[src/rtl/window_compositor.sv]
// window_compositor
// ------------------
// Multi-layer window compositor in the VGA pixel path. Each screen pixel
// (sx, sy) is tested against up to NUM_LAYERS rectangular windows. Every
// renderer receives its window-local coordinates. The colours the renderers
// return are realigned with a delay line. The highest-priority opaque layer
// (lowest index) drives the registered R/G/B outputs.
//
// Window geometry is held in shadow registers that reload only on frame_stb,
// so a window never moves in the middle of a frame.
//
// Optional feature macro: COLOR_KEY_EN
//   defined   : a layer pixel equal to KEY_COLOR is transparent.
//   undefined : every hit pixel is opaque and no key comparators exist.
//
// Ports
//   vga_pix_clk      pixel clock (only clock)
//   rst              synchronous active-high reset
//   sx, sy           screen coordinates
//   display_enabled  visible-area flag
//   frame_stb        one-cycle pulse at start of vertical blanking
//   cfg_en           per-layer enable
//   cfg_x_off/y_off  packed window left/top edges (layer i at [i*W +: W])
//   cfg_w/h          packed window width/height
//   win_sx/win_sy    registered window-local coordinates per layer
//   win_en           registered per-layer hit flags
//   win_frame_stb    frame_stb delayed one cycle
//   layer_rgb        packed {R,G,B} per layer from the renderers
//   R, G, B          registered output colour
//   de_out           display_enabled aligned with R/G/B
//   frame_stb_out    frame_stb aligned with R/G/B
module window_compositor #(
   parameter int          H_ADDR_WIDTH  = 10,
   parameter int          V_ADDR_WIDTH  = 10,
   parameter int          NUM_LAYERS    = 4,
   parameter int          LAYER_LATENCY = 2,
   parameter logic [11:0] BG_COLOR      = 12'h000,
   parameter logic [11:0] KEY_COLOR     = 12'hF0F
) (
   input  logic                             vga_pix_clk,
   input  logic                             rst,
   input  logic [H_ADDR_WIDTH-1:0]          sx,
   input  logic [V_ADDR_WIDTH-1:0]          sy,
   input  logic                             display_enabled,
   input  logic                             frame_stb,
   input  logic [NUM_LAYERS-1:0]            cfg_en,
   input  logic [NUM_LAYERS*H_ADDR_WIDTH-1:0] cfg_x_off,
   input  logic [NUM_LAYERS*V_ADDR_WIDTH-1:0] cfg_y_off,
   input  logic [NUM_LAYERS*H_ADDR_WIDTH-1:0] cfg_w,
   input  logic [NUM_LAYERS*V_ADDR_WIDTH-1:0] cfg_h,
   output logic [NUM_LAYERS*H_ADDR_WIDTH-1:0] win_sx,
   output logic [NUM_LAYERS*V_ADDR_WIDTH-1:0] win_sy,
   output logic [NUM_LAYERS-1:0]            win_en,
   output logic                             win_frame_stb,
   input  logic [NUM_LAYERS*12-1:0]         layer_rgb,
   output logic [3:0]                       R,
   output logic [3:0]                       G,
   output logic [3:0]                       B,
   output logic                             de_out,
   output logic                             frame_stb_out
);

   localparam int HW = H_ADDR_WIDTH;
   localparam int VW = V_ADDR_WIDTH;
   localparam int NL = NUM_LAYERS;
   // Delay-line word: {frame_stb, display_enabled, hit mask}
   localparam int DW = NL + 2;

   logic [NL-1:0]    sh_en;
   logic [NL*HW-1:0] sh_x_off;
   logic [NL*HW-1:0] sh_w;
   logic [NL*VW-1:0] sh_y_off;
   logic [NL*VW-1:0] sh_h;

   // Shadow geometry: reset clears everything (all layers disabled), and a
   // frame_stb copies the live cfg_* so the change applies from the next pixel.
   always_ff @(posedge vga_pix_clk) begin
      if (rst) begin
         sh_en    <= '0;
         sh_x_off <= '0;
         sh_w     <= '0;
         sh_y_off <= '0;
         sh_h     <= '0;
      end else if (frame_stb) begin
         sh_en    <= cfg_en;
         sh_x_off <= cfg_x_off;
         sh_w     <= cfg_w;
         sh_y_off <= cfg_y_off;
         sh_h     <= cfg_h;
      end
   end

   logic [NL-1:0]    hit;
   logic [NL*HW-1:0] loc_x;
   logic [NL*VW-1:0] loc_y;

   // Per-layer hit test. The window end is computed one bit wider than the
   // coordinates so a window reaching past the screen edge cannot wrap to a
   // small value. A zero width or height gives an empty range.
   for (genvar i = 0; i < NL; i++) begin : g_hit
      logic [HW-1:0] x_off;
      logic [HW-1:0] w;
      logic [VW-1:0] y_off;
      logic [VW-1:0] h;
      logic [HW:0]   x_end;
      logic [VW:0]   y_end;
      logic          in_x;
      logic          in_y;

      assign x_off = sh_x_off[i*HW +: HW];
      assign w     = sh_w[i*HW +: HW];
      assign y_off = sh_y_off[i*VW +: VW];
      assign h     = sh_h[i*VW +: VW];
      assign x_end = {1'b0, x_off} + {1'b0, w};
      assign y_end = {1'b0, y_off} + {1'b0, h};
      assign in_x  = (sx >= x_off) && ({1'b0, sx} < x_end);
      assign in_y  = (sy >= y_off) && ({1'b0, sy} < y_end);
      assign hit[i] = display_enabled & sh_en[i] & in_x & in_y;
      assign loc_x[i*HW +: HW] = hit[i] ? (sx - x_off) : '0;
      assign loc_y[i*VW +: VW] = hit[i] ? (sy - y_off) : '0;
   end

   logic de_s1;

   // First pipeline stage: window-local coordinates handed to the renderers.
   always_ff @(posedge vga_pix_clk) begin
      if (rst) begin
         win_sx        <= '0;
         win_sy        <= '0;
         win_en        <= '0;
         win_frame_stb <= 1'b0;
         de_s1         <= 1'b0;
      end else begin
         win_sx        <= loc_x;
         win_sy        <= loc_y;
         win_en        <= hit;
         win_frame_stb <= frame_stb;
         de_s1         <= display_enabled;
      end
   end

   logic [DW-1:0] dly [LAYER_LATENCY];

   // Delay line matching the renderer latency, so the hit mask and strobes
   // line up with the layer_rgb they belong to. Cleared on reset so no stale
   // de_out or frame_stb_out leaks out afterwards.
   always_ff @(posedge vga_pix_clk) begin
      if (rst) begin
         for (int k = 0; k < LAYER_LATENCY; k++) begin
            dly[k] <= '0;
         end
      end else begin
         dly[0] <= {win_frame_stb, de_s1, win_en};
         for (int k = 1; k < LAYER_LATENCY; k++) begin
            dly[k] <= dly[k-1];
         end
      end
   end

   logic [NL-1:0] hit_d;
   logic          de_d;
   logic          fs_d;
   logic [NL-1:0] opaque;
   logic [11:0]   pix;

   assign {fs_d, de_d, hit_d} = dly[LAYER_LATENCY-1];

`ifdef COLOR_KEY_EN
   for (genvar i = 0; i < NL; i++) begin : g_key
      assign opaque[i] = (layer_rgb[i*12 +: 12] != KEY_COLOR);
   end
`else
   logic unused_key;
   assign opaque     = '1;
   assign unused_key = ^KEY_COLOR;
`endif

   // Priority select: scanning from the highest index down lets the lowest
   // opaque hit index overwrite the others. Outside the visible area the hit
   // mask is empty and the result is black.
   always_comb begin
      pix = de_d ? BG_COLOR : 12'h000;
      for (int i = NL - 1; i >= 0; i--) begin
         if (hit_d[i] && opaque[i]) begin
            pix = layer_rgb[i*12 +: 12];
         end
      end
   end

   // Registered colour output.
   always_ff @(posedge vga_pix_clk) begin
      if (rst) begin
         R             <= 4'h0;
         G             <= 4'h0;
         B             <= 4'h0;
         de_out        <= 1'b0;
         frame_stb_out <= 1'b0;
      end else begin
         {R, G, B}     <= pix;
         de_out        <= de_d;
         frame_stb_out <= fs_d;
      end
   end

endmodule

[config.mk]
export PLATFORM = asap7
export DESIGN_NAME = window_compositor
export DESIGN_NICKNAME = d
export VERILOG_FILES = /design/src/rtl/window_compositor.sv
export SDC_FILE = /design/constraint.sdc
export NUM_CORES = 1
export LEC_CHECK = 0
export BUFFER_PORTS_ARGS = -buffer_cell BUFx4_ASAP7_75t_R
export CAP_MARGIN = 20
export CORE_AREA = 1 1 26.6 26.8
export CORNER = TC
export CTS_CLUSTER_DIAMETER = 5
export DETAILED_ROUTE_END_ITERATION = 12
export DIE_AREA = 0 0 27.6 27.8
export HOLD_SLACK_MARGIN = 3.0
export PLACE_DENSITY = 0.68
export SLEW_MARGIN = 15
export SYNTH_ARGS = -nofsm -noshare
export SYNTH_HDL_FRONTEND = slang
export SYNTH_SLANG_ARGS = --single-unit
[constraint.sdc]
# times in ps, capacitances in fF
create_clock -name vga_pix_clk -period 620 [get_ports vga_pix_clk]
set_input_delay 93 -clock vga_pix_clk [delete_from_list [all_inputs] [get_ports vga_pix_clk]]
set_output_delay 93 -clock vga_pix_clk [all_outputs]
set_load 3 [all_outputs]
[asap7_excerpts/config.mk]
# From asap7/config.mk (excerpt)
# The design's config.mk overrides what is set with ?=.
export DONT_USE_CELLS          = *x1p*_ASAP7* *xp*_ASAP7*
export DONT_USE_CELLS          += SDF* ICG*
export MIN_ROUTING_LAYER       ?= M2
export MIN_CLK_ROUTING_LAYER   ?= M4
export MAX_ROUTING_LAYER       ?= M7
[asap7_excerpts/tech.lef]
# From asap7/lef/asap7_tech_1x_201209.lef (excerpt)
LAYER M1
  TYPE ROUTING ;
  DIRECTION VERTICAL ;
  PITCH 0.036 ;
  WIDTH 0.018 ;
END M1
LAYER M2
  TYPE ROUTING ;
  DIRECTION HORIZONTAL ;
  WIDTH 0.018 ;
  PITCH 0.045 0.036 ;
END M2
LAYER M3
  TYPE ROUTING ;
  DIRECTION VERTICAL ;
  PITCH 0.036 ;
  WIDTH 0.018 ;
END M3
LAYER M4
  TYPE ROUTING ;
  DIRECTION HORIZONTAL ;
  PITCH 0.048 ;
  WIDTH 0.024 ;
END M4
LAYER M5
  TYPE ROUTING ;
  DIRECTION VERTICAL ;
  PITCH 0.048 ;
  WIDTH 0.024 ;
END M5
LAYER M6
  TYPE ROUTING ;
  DIRECTION HORIZONTAL ;
  PITCH 0.064 ;
  WIDTH 0.032 ;
END M6
LAYER M7
  TYPE ROUTING ;
  DIRECTION VERTICAL ;
  PITCH 0.064 ;
  WIDTH 0.032 ;
  TYPE ROUTING ;
  DIRECTION VERTICAL ;
END M7
# From asap7/lef/asap7sc7p5t_28_R_1x_220121a.lef (excerpt)
SITE asap7sc7p5t
  CLASS CORE ;
  SIZE 0.054 BY 0.270 ;
END asap7sc7p5t
[asap7_excerpts/setRC.tcl]
# From asap7/setRC.tcl (excerpt)
# kohm/um and fF/um, for estimates until the routed wires are extracted.
set_layer_rc -layer M2 -resistance 4.62311E-02 -capacitance 1.84542E-01
set_layer_rc -layer M3 -resistance 3.63251E-02 -capacitance 1.53955E-01
set_layer_rc -layer M4 -resistance 2.03083E-02 -capacitance 1.89434E-01
set_layer_rc -layer M5 -resistance 1.93005E-02 -capacitance 1.71593E-01
set_layer_rc -layer M6 -resistance 1.18619E-02 -capacitance 1.76146E-01
set_layer_rc -layer M7 -resistance 1.25311E-02 -capacitance 1.47030E-01
set_wire_rc -signal -resistance 3.23151E-02 -capacitance 1.73323E-01
set_wire_rc -clock -resistance 5.13971E-02 -capacitance 1.44549E-01
[asap7_excerpts/cells.lib]
/* An excerpt, not the whole library; the values are those that the flow read. Cells: for some kinds
   of gate, the type with the most total area after synthesis (run 1). Some cells of the worst setup
   path after layout (run 1) are included. Some of that path's arcs have their delay table, in full.
   Where several tables fit an arc's edges, the slowest sets its delay; tables that set no delay on
   this path are left out. Further tables are examples, with their first few index points only.
   Units and nominal conditions, the same in each file, are given once. Everything else is left out.
   */
/* asap7/lib/NLDM/asap7sc7p5t_AO_RVT_TT_nldm_211120.lib.gz */
library (asap7sc7p5t_AO_RVT_TT_nldm_211120) {
  delay_model : table_lookup;
  capacitive_load_unit (1,ff);
  leakage_power_unit : "1pW";
  time_unit : "1ps";
  voltage_unit : "1V";
  nom_temperature : 25;
  nom_voltage : 0.7;
  operating_conditions (PVT_0P7V_25C) {
    process : 1;
    temperature : 25;
    voltage : 0.7;
  }
  lu_table_template (delay_template_7x7_x1) {
    variable_1 : input_net_transition;
    variable_2 : total_output_net_capacitance;
  }
  cell (AO21x1_ASAP7_75t_R) {
    area : 0.08748;
    pin (Y) {
      direction : output;
      function : "(A1 * A2) + (B)";
      max_capacitance : 46.08;
      timing () {
        related_pin : "A1";
        timing_sense : positive_unate;
        timing_type : combinational;
        cell_rise (delay_template_7x7_x1) {
          index_1 ("5, 10, 20, 40, 80, 160, 320");
          index_2 ("0.72, 1.44, 2.88, 5.76, 11.52, 23.04, 46.08");
          values ( \
            "16.8285, 20.1315, 26.1334, 37.6339, 60.389, 105.778, 196.485", \
            "17.9467, 21.2481, 27.2445, 38.7606, 61.5235, 106.916, 197.625", \
            "20.0007, 23.3056, 29.3142, 40.8346, 63.5969, 109.003, 199.711", \
            "23.2077, 26.5691, 32.6803, 44.2963, 67.0603, 112.454, 203.159", \
            "27.6701, 31.1322, 37.3384, 48.9916, 71.9463, 117.421, 208.067", \
            "33.8529, 37.4959, 43.7867, 55.4541, 78.312, 123.786, 214.718", \
            "41.1991, 45.2158, 51.8244, 63.7068, 86.6787, 131.555, 222.424" \
          );
        }
      }
    }
    pin (A1) {
      direction : input;
      capacitance : 0.556025;
    }
    pin (A2) {
      direction : input;
      capacitance : 0.57002;
    }
    pin (B) {
      direction : input;
      capacitance : 0.570737;
    }
  }
}
/* asap7/lib/NLDM/asap7sc7p5t_INVBUF_RVT_TT_nldm_220122.lib.gz */
library (asap7sc7p5t_INVBUF_RVT_TT_nldm_211120) {
  cell (BUFx2_ASAP7_75t_R) {
    area : 0.0729;
    leakage_power () {
      value : 136.426;
    }
    pin (Y) {
      direction : output;
      function : "A";
      max_capacitance : 92.16;
    }
    pin (A) {
      direction : input;
      capacitance : 0.534279;
    }
  }
}
/* asap7/lib/NLDM/asap7sc7p5t_OA_RVT_TT_nldm_211120.lib.gz */
library (asap7sc7p5t_OA_RVT_TT_nldm_211120) {
  cell (OA211x2_ASAP7_75t_R) {
    area : 0.11664;
    leakage_power () {
      value : 158.446;
    }
    pin (Y) {
      direction : output;
      function : "(A1 * B * C) + (A2 * B * C)";
      max_capacitance : 92.16;
    }
    pin (A1) {
      direction : input;
      capacitance : 0.488092;
    }
    pin (A2) {
      direction : input;
      capacitance : 0.516908;
    }
    pin (B) {
      direction : input;
      capacitance : 0.393812;
    }
    pin (C) {
      direction : input;
      capacitance : 0.404454;
    }
  }
}
/* asap7/lib/NLDM/asap7sc7p5t_SEQ_RVT_TT_nldm_220123.lib */
library (asap7sc7p5t_SEQ_RVT_TT_nldm_220123) {
  power_lut_template (passive_power_template_7x1) {
    variable_1 : input_transition_time;
  }
  cell (DFFHQNx1_ASAP7_75t_R) {
    area : 0.2916;
    leakage_power () {
      value : 229.737;
    }
    pin (QN) {
      direction : output;
      function : "IQN";
      max_capacitance : 46.08;
    }
    pin (CLK) {
      direction : input;
      capacitance : 0.474736;
      internal_power () {
        when : "(!D * !QN)";
        fall_power (passive_power_template_7x1) {
          index_1 ("5, 10");
          values ( \
            "0.573837, 0.570405" \
          );
        }
      }
    }
    pin (D) {
      direction : input;
      capacitance : 0.558822;
    }
    ff (IQN,IQNN) {
      clocked_on : "CLK";
      next_state : "!D";
    }
  }
}
/* asap7/lib/NLDM/asap7sc7p5t_SIMPLE_RVT_TT_nldm_211120.lib.gz */
library (asap7sc7p5t_SIMPLE_RVT_TT_nldm_211120) {
  lu_table_template (delay_template_7x7_x1) {
    variable_1 : input_net_transition;
    variable_2 : total_output_net_capacitance;
  }
  power_lut_template (power_template_7x7_x1) {
    variable_1 : input_transition_time;
    variable_2 : total_output_net_capacitance;
  }
  cell (FAx1_ASAP7_75t_R) {
    area : 0.20412;
    pin (CON) {
      direction : output;
      function : "(!A * !B) + (!A * !CI) + (!B * !CI)";
      max_capacitance : 46.08;
      timing () {
        related_pin : "CI";
        timing_sense : negative_unate;
        timing_type : combinational;
        when : "(!A * B)";
        cell_rise (delay_template_7x7_x1) {
          index_1 ("5, 10, 20, 40, 80, 160, 320");
          index_2 ("0.72, 1.44, 2.88, 5.76, 11.52, 23.04, 46.08");
          values ( \
            "18.5292, 24.3588, 35.7799, 58.4032, 103.493, 193.529, 373.62", \
            "20.0723, 25.8776, 37.3081, 60.1437, 105.255, 195.299, 375.353", \
            "23.0903, 28.9828, 40.3977, 63.193, 108.287, 198.24, 378.392", \
            "29.4827, 35.5839, 47.0042, 69.6555, 114.823, 204.723, 384.704", \
            "38.4409, 46.6601, 60.2238, 83.0802, 127.573, 217.715, 398.184", \
            "50.8361, 61.5532, 79.7082, 108.747, 155.583, 244.996, 424.536", \
            "67.4513, 81.5754, 105.874, 144.815, 205.82, 300.854, 479.231" \
          );
        }
      }
    }
    pin (SN) {
      direction : output;
      function : "(A * B * !CI) + (A * !B * CI) + (!A * B * CI) + (!A * !B * !CI)";
      max_capacitance : 46.08;
    }
    pin (A) {
      direction : input;
      capacitance : 1.82696;
    }
    pin (B) {
      direction : input;
      capacitance : 1.99671;
    }
    pin (CI) {
      direction : input;
      capacitance : 1.49446;
    }
  }
  cell (NAND2x1_ASAP7_75t_R) {
    area : 0.08748;
    leakage_power () {
      value : 91.2355;
    }
    pin (Y) {
      direction : output;
      function : "(!A) + (!B)";
      max_capacitance : 46.08;
    }
    pin (A) {
      direction : input;
      capacitance : 0.990183;
    }
    pin (B) {
      direction : input;
      capacitance : 0.990331;
    }
  }
  cell (XNOR2x2_ASAP7_75t_R) {
    area : 0.16038;
    leakage_power () {
      value : 236.537;
    }
    pin (Y) {
      direction : output;
      function : "(A * B) + (!A * !B)";
      max_capacitance : 92.16;
      internal_power () {
        related_pin : "B";
        when : "!A";
        rise_power (power_template_7x7_x1) {
          index_1 ("5, 10, 20");
          index_2 ("1.44, 2.88, 5.76");
          values ( \
            "0.489691, 0.497529, 0.505231", \
            "0.485732, 0.493245, 0.500665", \
            "0.479902, 0.487415, 0.495257" \
          );
        }
      }
    }
    pin (A) {
      direction : input;
      capacitance : 0.972655;
    }
    pin (B) {
      direction : input;
      capacitance : 0.940348;
    }
  }
}
Use of the excerpt's cells after synthesis (run 1):

Instances and area
* DFFHQNx1: count 276, total area 80.482 sq um
* XNOR2x2: count 182, total area 29.189 sq um
* OA211x2: count 238, total area 27.760 sq um
* NAND2x1: count 210, total area 18.371 sq um
* BUFx2: count 194, total area 14.143 sq um
* AO21x1: count 70, total area 6.124 sq um
* FAx1: count 26, total area 5.307 sq um
* types not in the excerpt (36): count 982, total area 102.731 sq um
* all cells: count 2178, total area 284.106 sq um

Worst setup path after layout (run 1), arc by arc:

With extracted wires. A load is pins plus wire; the timer also models wire resistance, so a delay can differ from the table's value at that load.

* kind: register -> register
* launch clock arrival: 98.8 ps

Arc by arc
* DFFHQNx1: timing arc CLK -> QN, transitions rise -> fall, wire delay to the input 0.0 ps, slew at the input 12.2 ps, fanout 7, load 6.24 fF, cell delay 75.3 ps, arrival at the output 174.1 ps
* OR2x2: timing arc B -> Y, transitions fall -> fall, wire delay to the input 0.6 ps, slew at the input 57.9 ps, fanout 1, load 1.55 fF, cell delay 37.3 ps, arrival at the output 211.9 ps
* FAx1: timing arc CI -> CON, transitions fall -> rise, wire delay to the input 0.1 ps, slew at the input 12.9 ps, fanout 2, load 2.07 fF, cell delay 31.7 ps, arrival at the output 243.7 ps
* XNOR2x2: timing arc B -> Y, transitions rise -> rise, wire delay to the input 0.1 ps, slew at the input 64.1 ps, fanout 1, load 0.97 fF, cell delay 36.7 ps, arrival at the output 280.5 ps
* XNOR2x2: timing arc B -> Y, transitions rise -> fall, wire delay to the input 0.1 ps, slew at the input 11.7 ps, fanout 2, load 2.45 fF, cell delay 38.5 ps, arrival at the output 319.1 ps
* AOI22x1: timing arc A2 -> Y, transitions fall -> rise, wire delay to the input 0.2 ps, slew at the input 16.4 ps, fanout 2, load 1.55 fF, cell delay 18.2 ps, arrival at the output 337.4 ps
* OA31x2: timing arc A1 -> Y, transitions rise -> rise, wire delay to the input 0.2 ps, slew at the input 29.2 ps, fanout 1, load 0.88 fF, cell delay 33.7 ps, arrival at the output 371.3 ps
* AO211x2: timing arc B -> Y, transitions rise -> rise, wire delay to the input 0.1 ps, slew at the input 11.5 ps, fanout 1, load 0.61 fF, cell delay 22.9 ps, arrival at the output 394.3 ps
* AO21x1: timing arc A1 -> Y, transitions rise -> rise, wire delay to the input 0.0 ps, slew at the input 11.3 ps, fanout 1, load 0.86 fF, cell delay 18.8 ps, arrival at the output 413.2 ps
* OA211x2: timing arc B -> Y, transitions rise -> rise, wire delay to the input 0.1 ps, slew at the input 12.0 ps, fanout 1, load 0.98 fF, cell delay 27.3 ps, arrival at the output 440.6 ps
* AOI211x1: timing arc B -> Y, transitions rise -> fall, wire delay to the input 0.1 ps, slew at the input 12.1 ps, fanout 1, load 0.71 fF, cell delay 10.6 ps, arrival at the output 451.2 ps
* OR3x1: timing arc A -> Y, transitions fall -> fall, wire delay to the input 0.1 ps, slew at the input 28.0 ps, fanout 21, load 18.06 fF, cell delay 88.2 ps, arrival at the output 539.5 ps
* OA211x2: timing arc B -> Y, transitions fall -> fall, wire delay to the input 9.8 ps, slew at the input 140.3 ps, fanout 1, load 0.72 fF, cell delay 75.4 ps, arrival at the output 624.7 ps

* arrival time: 624.8 ps
* required time: 703.8 ps
* slack: 79.0 ps

==> results of run 1 <==
[flip-flops by register name, summed over array words and instances, names as in the netlist, 12 cells and up]
signal	count
win_sy	40
sh_w	40
dly	12
sh_y_off	40
sh_x_off	40
win_sx	40
sh_h	40
[cells by family after synthesis]
logic type	after synthesis
xor+xnor	241
fa+ha+maj	128
buf+inv	394
compound gates	545
flops	276
simple gates	594
[layer usage]
layer	global-route usage (%)	vias up	routed length, um
M7	0	-	0
M3	20.1	1232	3150
M4	3.32	256	709
M5	2.65	0	261
M2	24.7	11300	2680
M6	0	0	0
M1	-	7827	-
[worst register-to-register path: cells and delay by family, from the launching register on]
family	cells	stage delay, ps
AOI/OAI and AO/OA	7	217
xor gates and xnor gates	2	75
adders and majority gates	1	32
DFF	1	75
and+or+nand+nor	2	126
[power by group through the flow]
stage / clock [uW] / combinational (uW) / sequential (uW)
after detailed placement: 0 / 462 / 627
after global placement: 0 / 457 / 626
after CTS: 1020 / 464 / 614
after floorplan: 0 / 426 / 591
final: 1020 / 464 / 614
after global routing: 1050 / 482 / 617
[cells in the final DEF, fill, tap and decap left out, drive strengths merged, types with 13 or more instances in the layout]
master  synthesis  final
BUF           199    407
DFFHQN        276    276
OA211         238    238
INV           195    216
NAND2         210    210
XNOR2         182    182
AND2          105    105
MAJ           102    102
OR2            71     71
AO21           70     70
NOR2           68     68
XOR2           59     59
AND3           53     53
OA21           43     43
OR3            36     36
AO221          35     35
FA             26     26
OA22           24     24
OAI21          22     22
AOI21          19     19
OR4            13     13
AO22           13     13
[worst max path at each step]
| stage | endpoint | slack (ps) | cells after the start |
|---|---|---|---|
| after global placement | win_sx[35] | 24 | 16 |
| after floorplan | win_sx[14] | 50 | 16 |
| after CTS | win_sx[19] | 82 | 12 |
| after detailed placement | win_sx[34] | 20 | 16 |
| final | win_sy[19] | 79 | 12 |
| after global routing | win_sy[19] | 62 | 12 |
[cell type report]
type,instances,area [um2],area share (%)
well taps,238,6.94,2.06
clock buffers,60,18.2,5.40
flip-flops and latches,276,80.5,23.9
inverters,195,8.62,2.56
repair buffers,347,36.1,10.7
multi-input cells,1508,180,53.5
clock inverters,33,6.34,1.88
[metrics by stage]
stage                     total power, uW  area (um2)  hold slack (ps)
after floorplan                      1020         284             48.5
after global placement               1080         312             49.0
after detailed placement             1090         312             49.3
after CTS                            2100         336             20.0
after global routing                 2150         337             19.1
final                                2090         337             25.2
==> impl_metrics.ini, run 1 <==
[critical_path]
cpPeakStageDelay_ps = 88
r2r_setup_slack_ps = 79
reg2reg_depth = 12
crit_buf_inv = 0
worst_ep_required_time_ps = 704
rr_endpoint = win_sy[19]
arrival_ps = 625
cp-start-kind = register
critPathCaptureType = register
r2r-start = sh_y_off[10]
crit_type = reg -> reg
critPathSlowestCell = OR3x1
crit_family = compound AO/OA/AOI/OAI gates
crit_fanout = 21
startpoint = sh_y_off[10]
path_cells = OR2x2 > FAx1 > XNOR2x2 > XNOR2x2 > AOI22x1 > OA31x2 > AO211x2 > AO21x1 > OA211x2 > AOI211x1 > OR3x1 > OA211x2

[cts]
cts_resized = 0
cts_tree = done
max-clock-path-buffers = 3
cts_buffers = 50
hold_buffers = 0
path_clk_slew_ps = 13
clock_sinks = 276
cts_max_level = 2
insertion_delay_ps = 100
cts-root-buf = BUFx8
post-cts-setup-buffers = 0

[pwr]
ir_worst_vdd_uv = 3190
p_leak_uw = 0.304
power.share.switching_pct = 28.8
pwr-share-clk_pct = 48.5
internal_power_uw = 1490
power.share.combinational_pct = 22.2
powerDensity_nw_per_um2 = 6210
seqPwrFrac_pct = 29.3
switching_power_uw = 602

[synth]
synth-adder-area-share_pct = 6.58
ys_ff_latch = 276
yosysWarningCount = 1
synth_compound_area_share_pct = 24.1
synth_top_area_share_pct = 28.3
synthFlopType = DFFHQNx1
synth-xor-area-share_pct = 13.6
synthTopCellsByCount = 276 x DFFHQNx1, 238 x OA211x2, 210 x NAND2x1, 194 x BUFx2, 194 x INVx1
synth-async-reset-ratio_pct = 0
synth_nets = 2440
synth_cell_types = 43
yosysMostFrequentCell = DFFHQNx1
syn_area_per_cell_um2 = 0.130
syn_inst = 2178
yosysSeqAreaShare_pct = 28.3
yosys.area.top_type = DFFHQNx1
synth_area_leaders = DFFHQNx1 28%, XNOR2x2 10%, OA211x2 9.8%, NAND2x1 6.5%, BUFx2 5.0%
synthSimpleGateAreaFrac_pct = 19.1
synth_area_um2 = 284
synth_comb_area_leader = compound AO/OA/AOI/OAI gates

[min_path]
worstHoldPathCells = 2
hold_end = win_frame_stb
hold_start = frame_stb
hp-class = in -> reg

[grt]
grt_usage_pct = 10.4
grt_pass1_wl_um = 10200
grt-ovfl-total = 0
grt_max_degree = 94
grt_pass1_vias = 18800

[layout]
drive_gt1_share_pct = 54.3
antennaDiodeCount = 0
syn_to_final_growth_pct = 18.6
post-route-util_pct = 51.4
final_cells = 2657
layout.nets = 2640
nFillCells = 3254

[route]
drc = 0
vias_per_cell = 7.74
dr.pass1.iters = 4
via_count = 20600
drt_iter0_markers = 478
routed_wl_um = 6810
wl_per_cell_um = 2.56
antenna_left = 0

[flow_run]
maxCapViolCount = 0

[floorplan]
die_x_um = 27.6
die_h_um = 27.8
core_area_um2 = 655
io_pins = 335
row_count = 95
initial_core_util_pct = 43.4
die-area_um2 = 767

[place]
place_congestion = 0.610
portBuffers = 334
dpl.hpwl_um = 5200
placedCellCount = 2563
post-place-ws_ps = 20.1

[timing]
clock.fmax_mhz = 1850
fin_crit_ps = 541
relSlewSlack_pct = 36.7
setup_viol_count_final = 0
worst_pin_slew_ps = 202
drv_slew = 0
fin_tns_setup_ps = 0
skew_ps = 10.8
rsz0062_at_grt = false
hold_viol = 0
finalCritPeriodShare_pct = 87.3
setup_ws_ps = 79.0

[outcome]
status = completed
Power figures use the tool's default switching activity.
==> run 2: changes to the inputs <==
--- a/config.mk
+++ b/config.mk
@@ -14,6 +14,7 @@
 export DIE_AREA = 0 0 27.6 27.8
 export HOLD_SLACK_MARGIN = 3.0
 export PLACE_DENSITY = 0.68
+export RECOVER_POWER = 100
 export SLEW_MARGIN = 15
 export SYNTH_ARGS = -nofsm -noshare
 export SYNTH_HDL_FRONTEND = slang
==> impl_metrics.ini, run 2 (same netlist as run 1, synthesis figures left out) <==
[cts]
cts_buffers = 50
max-clock-path-buffers = 3
cts_tree = done
hold_buffers = 0
clock_sinks = 276
path_clk_slew_ps = 12
cts_resized = 0
insertion_delay_ps = 100
post-cts-setup-buffers = 0
cts-root-buf = BUFx8
cts_max_level = 2

[floorplan]
row_count = 95
die_x_um = 27.6
core_area_um2 = 655
die_h_um = 27.8
io_pins = 335
initial_core_util_pct = 43.4
die-area_um2 = 767

[layout]
syn_to_final_growth_pct = 18.3
final_cell_mix = 333 x BUFx4, 276 x DFFHQNx1, 238 x OA211x2
final_cells = 2657
drive_gt1_share_pct = 54.0
final_common_cell = BUFx4
layout.nets = 2640
antennaDiodeCount = 0

[grt]
grt-ovfl-total = 0
grt_max_degree = 94
grt_pass1_wl_um = 10200
grt_usage_pct = 10.4
grt_pass1_vias = 18800

[timing]
relSlewSlack_pct = 32.3
worst_pin_slew_ps = 217
drv_slew = 0
rsz0062_at_grt = false
skew_ps = 10.9
clock.fmax_mhz = 1820
finalCritPeriodShare_pct = 88.6
fin_tns_setup_ps = 0
hold_viol = 0
setup_viol_count_final = 0
fin_crit_ps = 550

[critical_path]
critPathCaptureType = register
arrival_ps = 629
r2r_setup_slack_ps = 70
crit_type = reg -> reg
cp-start-kind = register
crit_fanout = 19
worst_ep_required_time_ps = 700

[pwr]
ir_worst_vdd_uv = 3190
p_total_uw = 2090
p_leak_uw = 0.303
powerDensity_nw_per_um2 = 6220

[place]
placedCellCount = 2563
dpl.hpwl_um = 5200
place_congestion = 0.610
portBuffers = 334

[route]
drt_iter0_markers = 534
wl_per_cell_um = 2.56
dr.pass1.iters = 4
drc = 0
antenna_left = 0
via_count = 20500
routed_wl_um = 6800
vias_per_cell = 7.70

[min_path]
hp-class = in -> reg

[outcome]
status = completed

[flow_run]
maxCapViolCount = 0
## run 2: cell types whose count changed in the layout (fill, tap and decap cells not counted)
cell and delta:
BUFx2 +5, NOR2x2 -5, BUFx16f -1, BUFx3 -3
INVx3 -1, INVx1 +2, INVx2 -1, BUFx4 -1
NOR2x1 +5
## run 2: cell type report
class                           count  area, um2
Clock buffer                       60       18.2
Clock inverter                     33       6.34
Fill cell                        3257        319
Inverter                          195       8.57
Multi-Input combinational cell   1508        180
Sequential cell                   276       80.5
Tap cell                          238       6.94
Timing Repair Buffer              347       35.8
## run 2: per-stage QoR
stage               area [um2]  setup WS [ps]  utilization, %  hold slack, ps
floorplan                  284           49.7               -            48.5
global placement           312           23.8            47.6            49.0
detailed placement         312           20.1            47.6            49.3
CTS                        336           81.8            51.4            20.0
global route               336           49.0            51.3            19.1
finish                     336           70.4            51.3            26.0
## run 2: routing by layer
metal | global-route usage, % | share of wire, % | wire length (um)
M5 | 2.65 | 3.9 | 262
M2 | 24.7 | 40 | 2710
M3 | 20.1 | 46 | 3140
M7 | 0 | 0 | 0
M4 | 3.32 | 10 | 684
M6 | 0 | 0 | 0
## run 2: report_power, final
part | switching, uW | internal [uW]
Clock | 355 | 660
Sequential | 55.6 | 558
Combinational | 190 | 272
Total | 601 | 1490
## run 2: final timing paths
check          startpoint             to  cells past startpoint
min             frame_stb  win_frame_stb                      2
max          sh_x_off[10]     win_sy[10]                     15
min reg2reg     dly[0][4]     dly[0][10]                      1
max reg2reg  sh_x_off[10]     win_sy[10]                     15
## run 2: critical path: stages, from the launching register on
cell      delay [ps]
DFFHQNx1          73
NOR2x1            29
FAx1              26
INVx1             19
FAx1              32
MAJx2             34
MAJx2             27
MAJx2             25
MAJx2             27
MAJx2             26
MAJx2             26
AO21x1            17
AND5x1            46
AND3x1            27
BUFx2             49
AND3x1            38
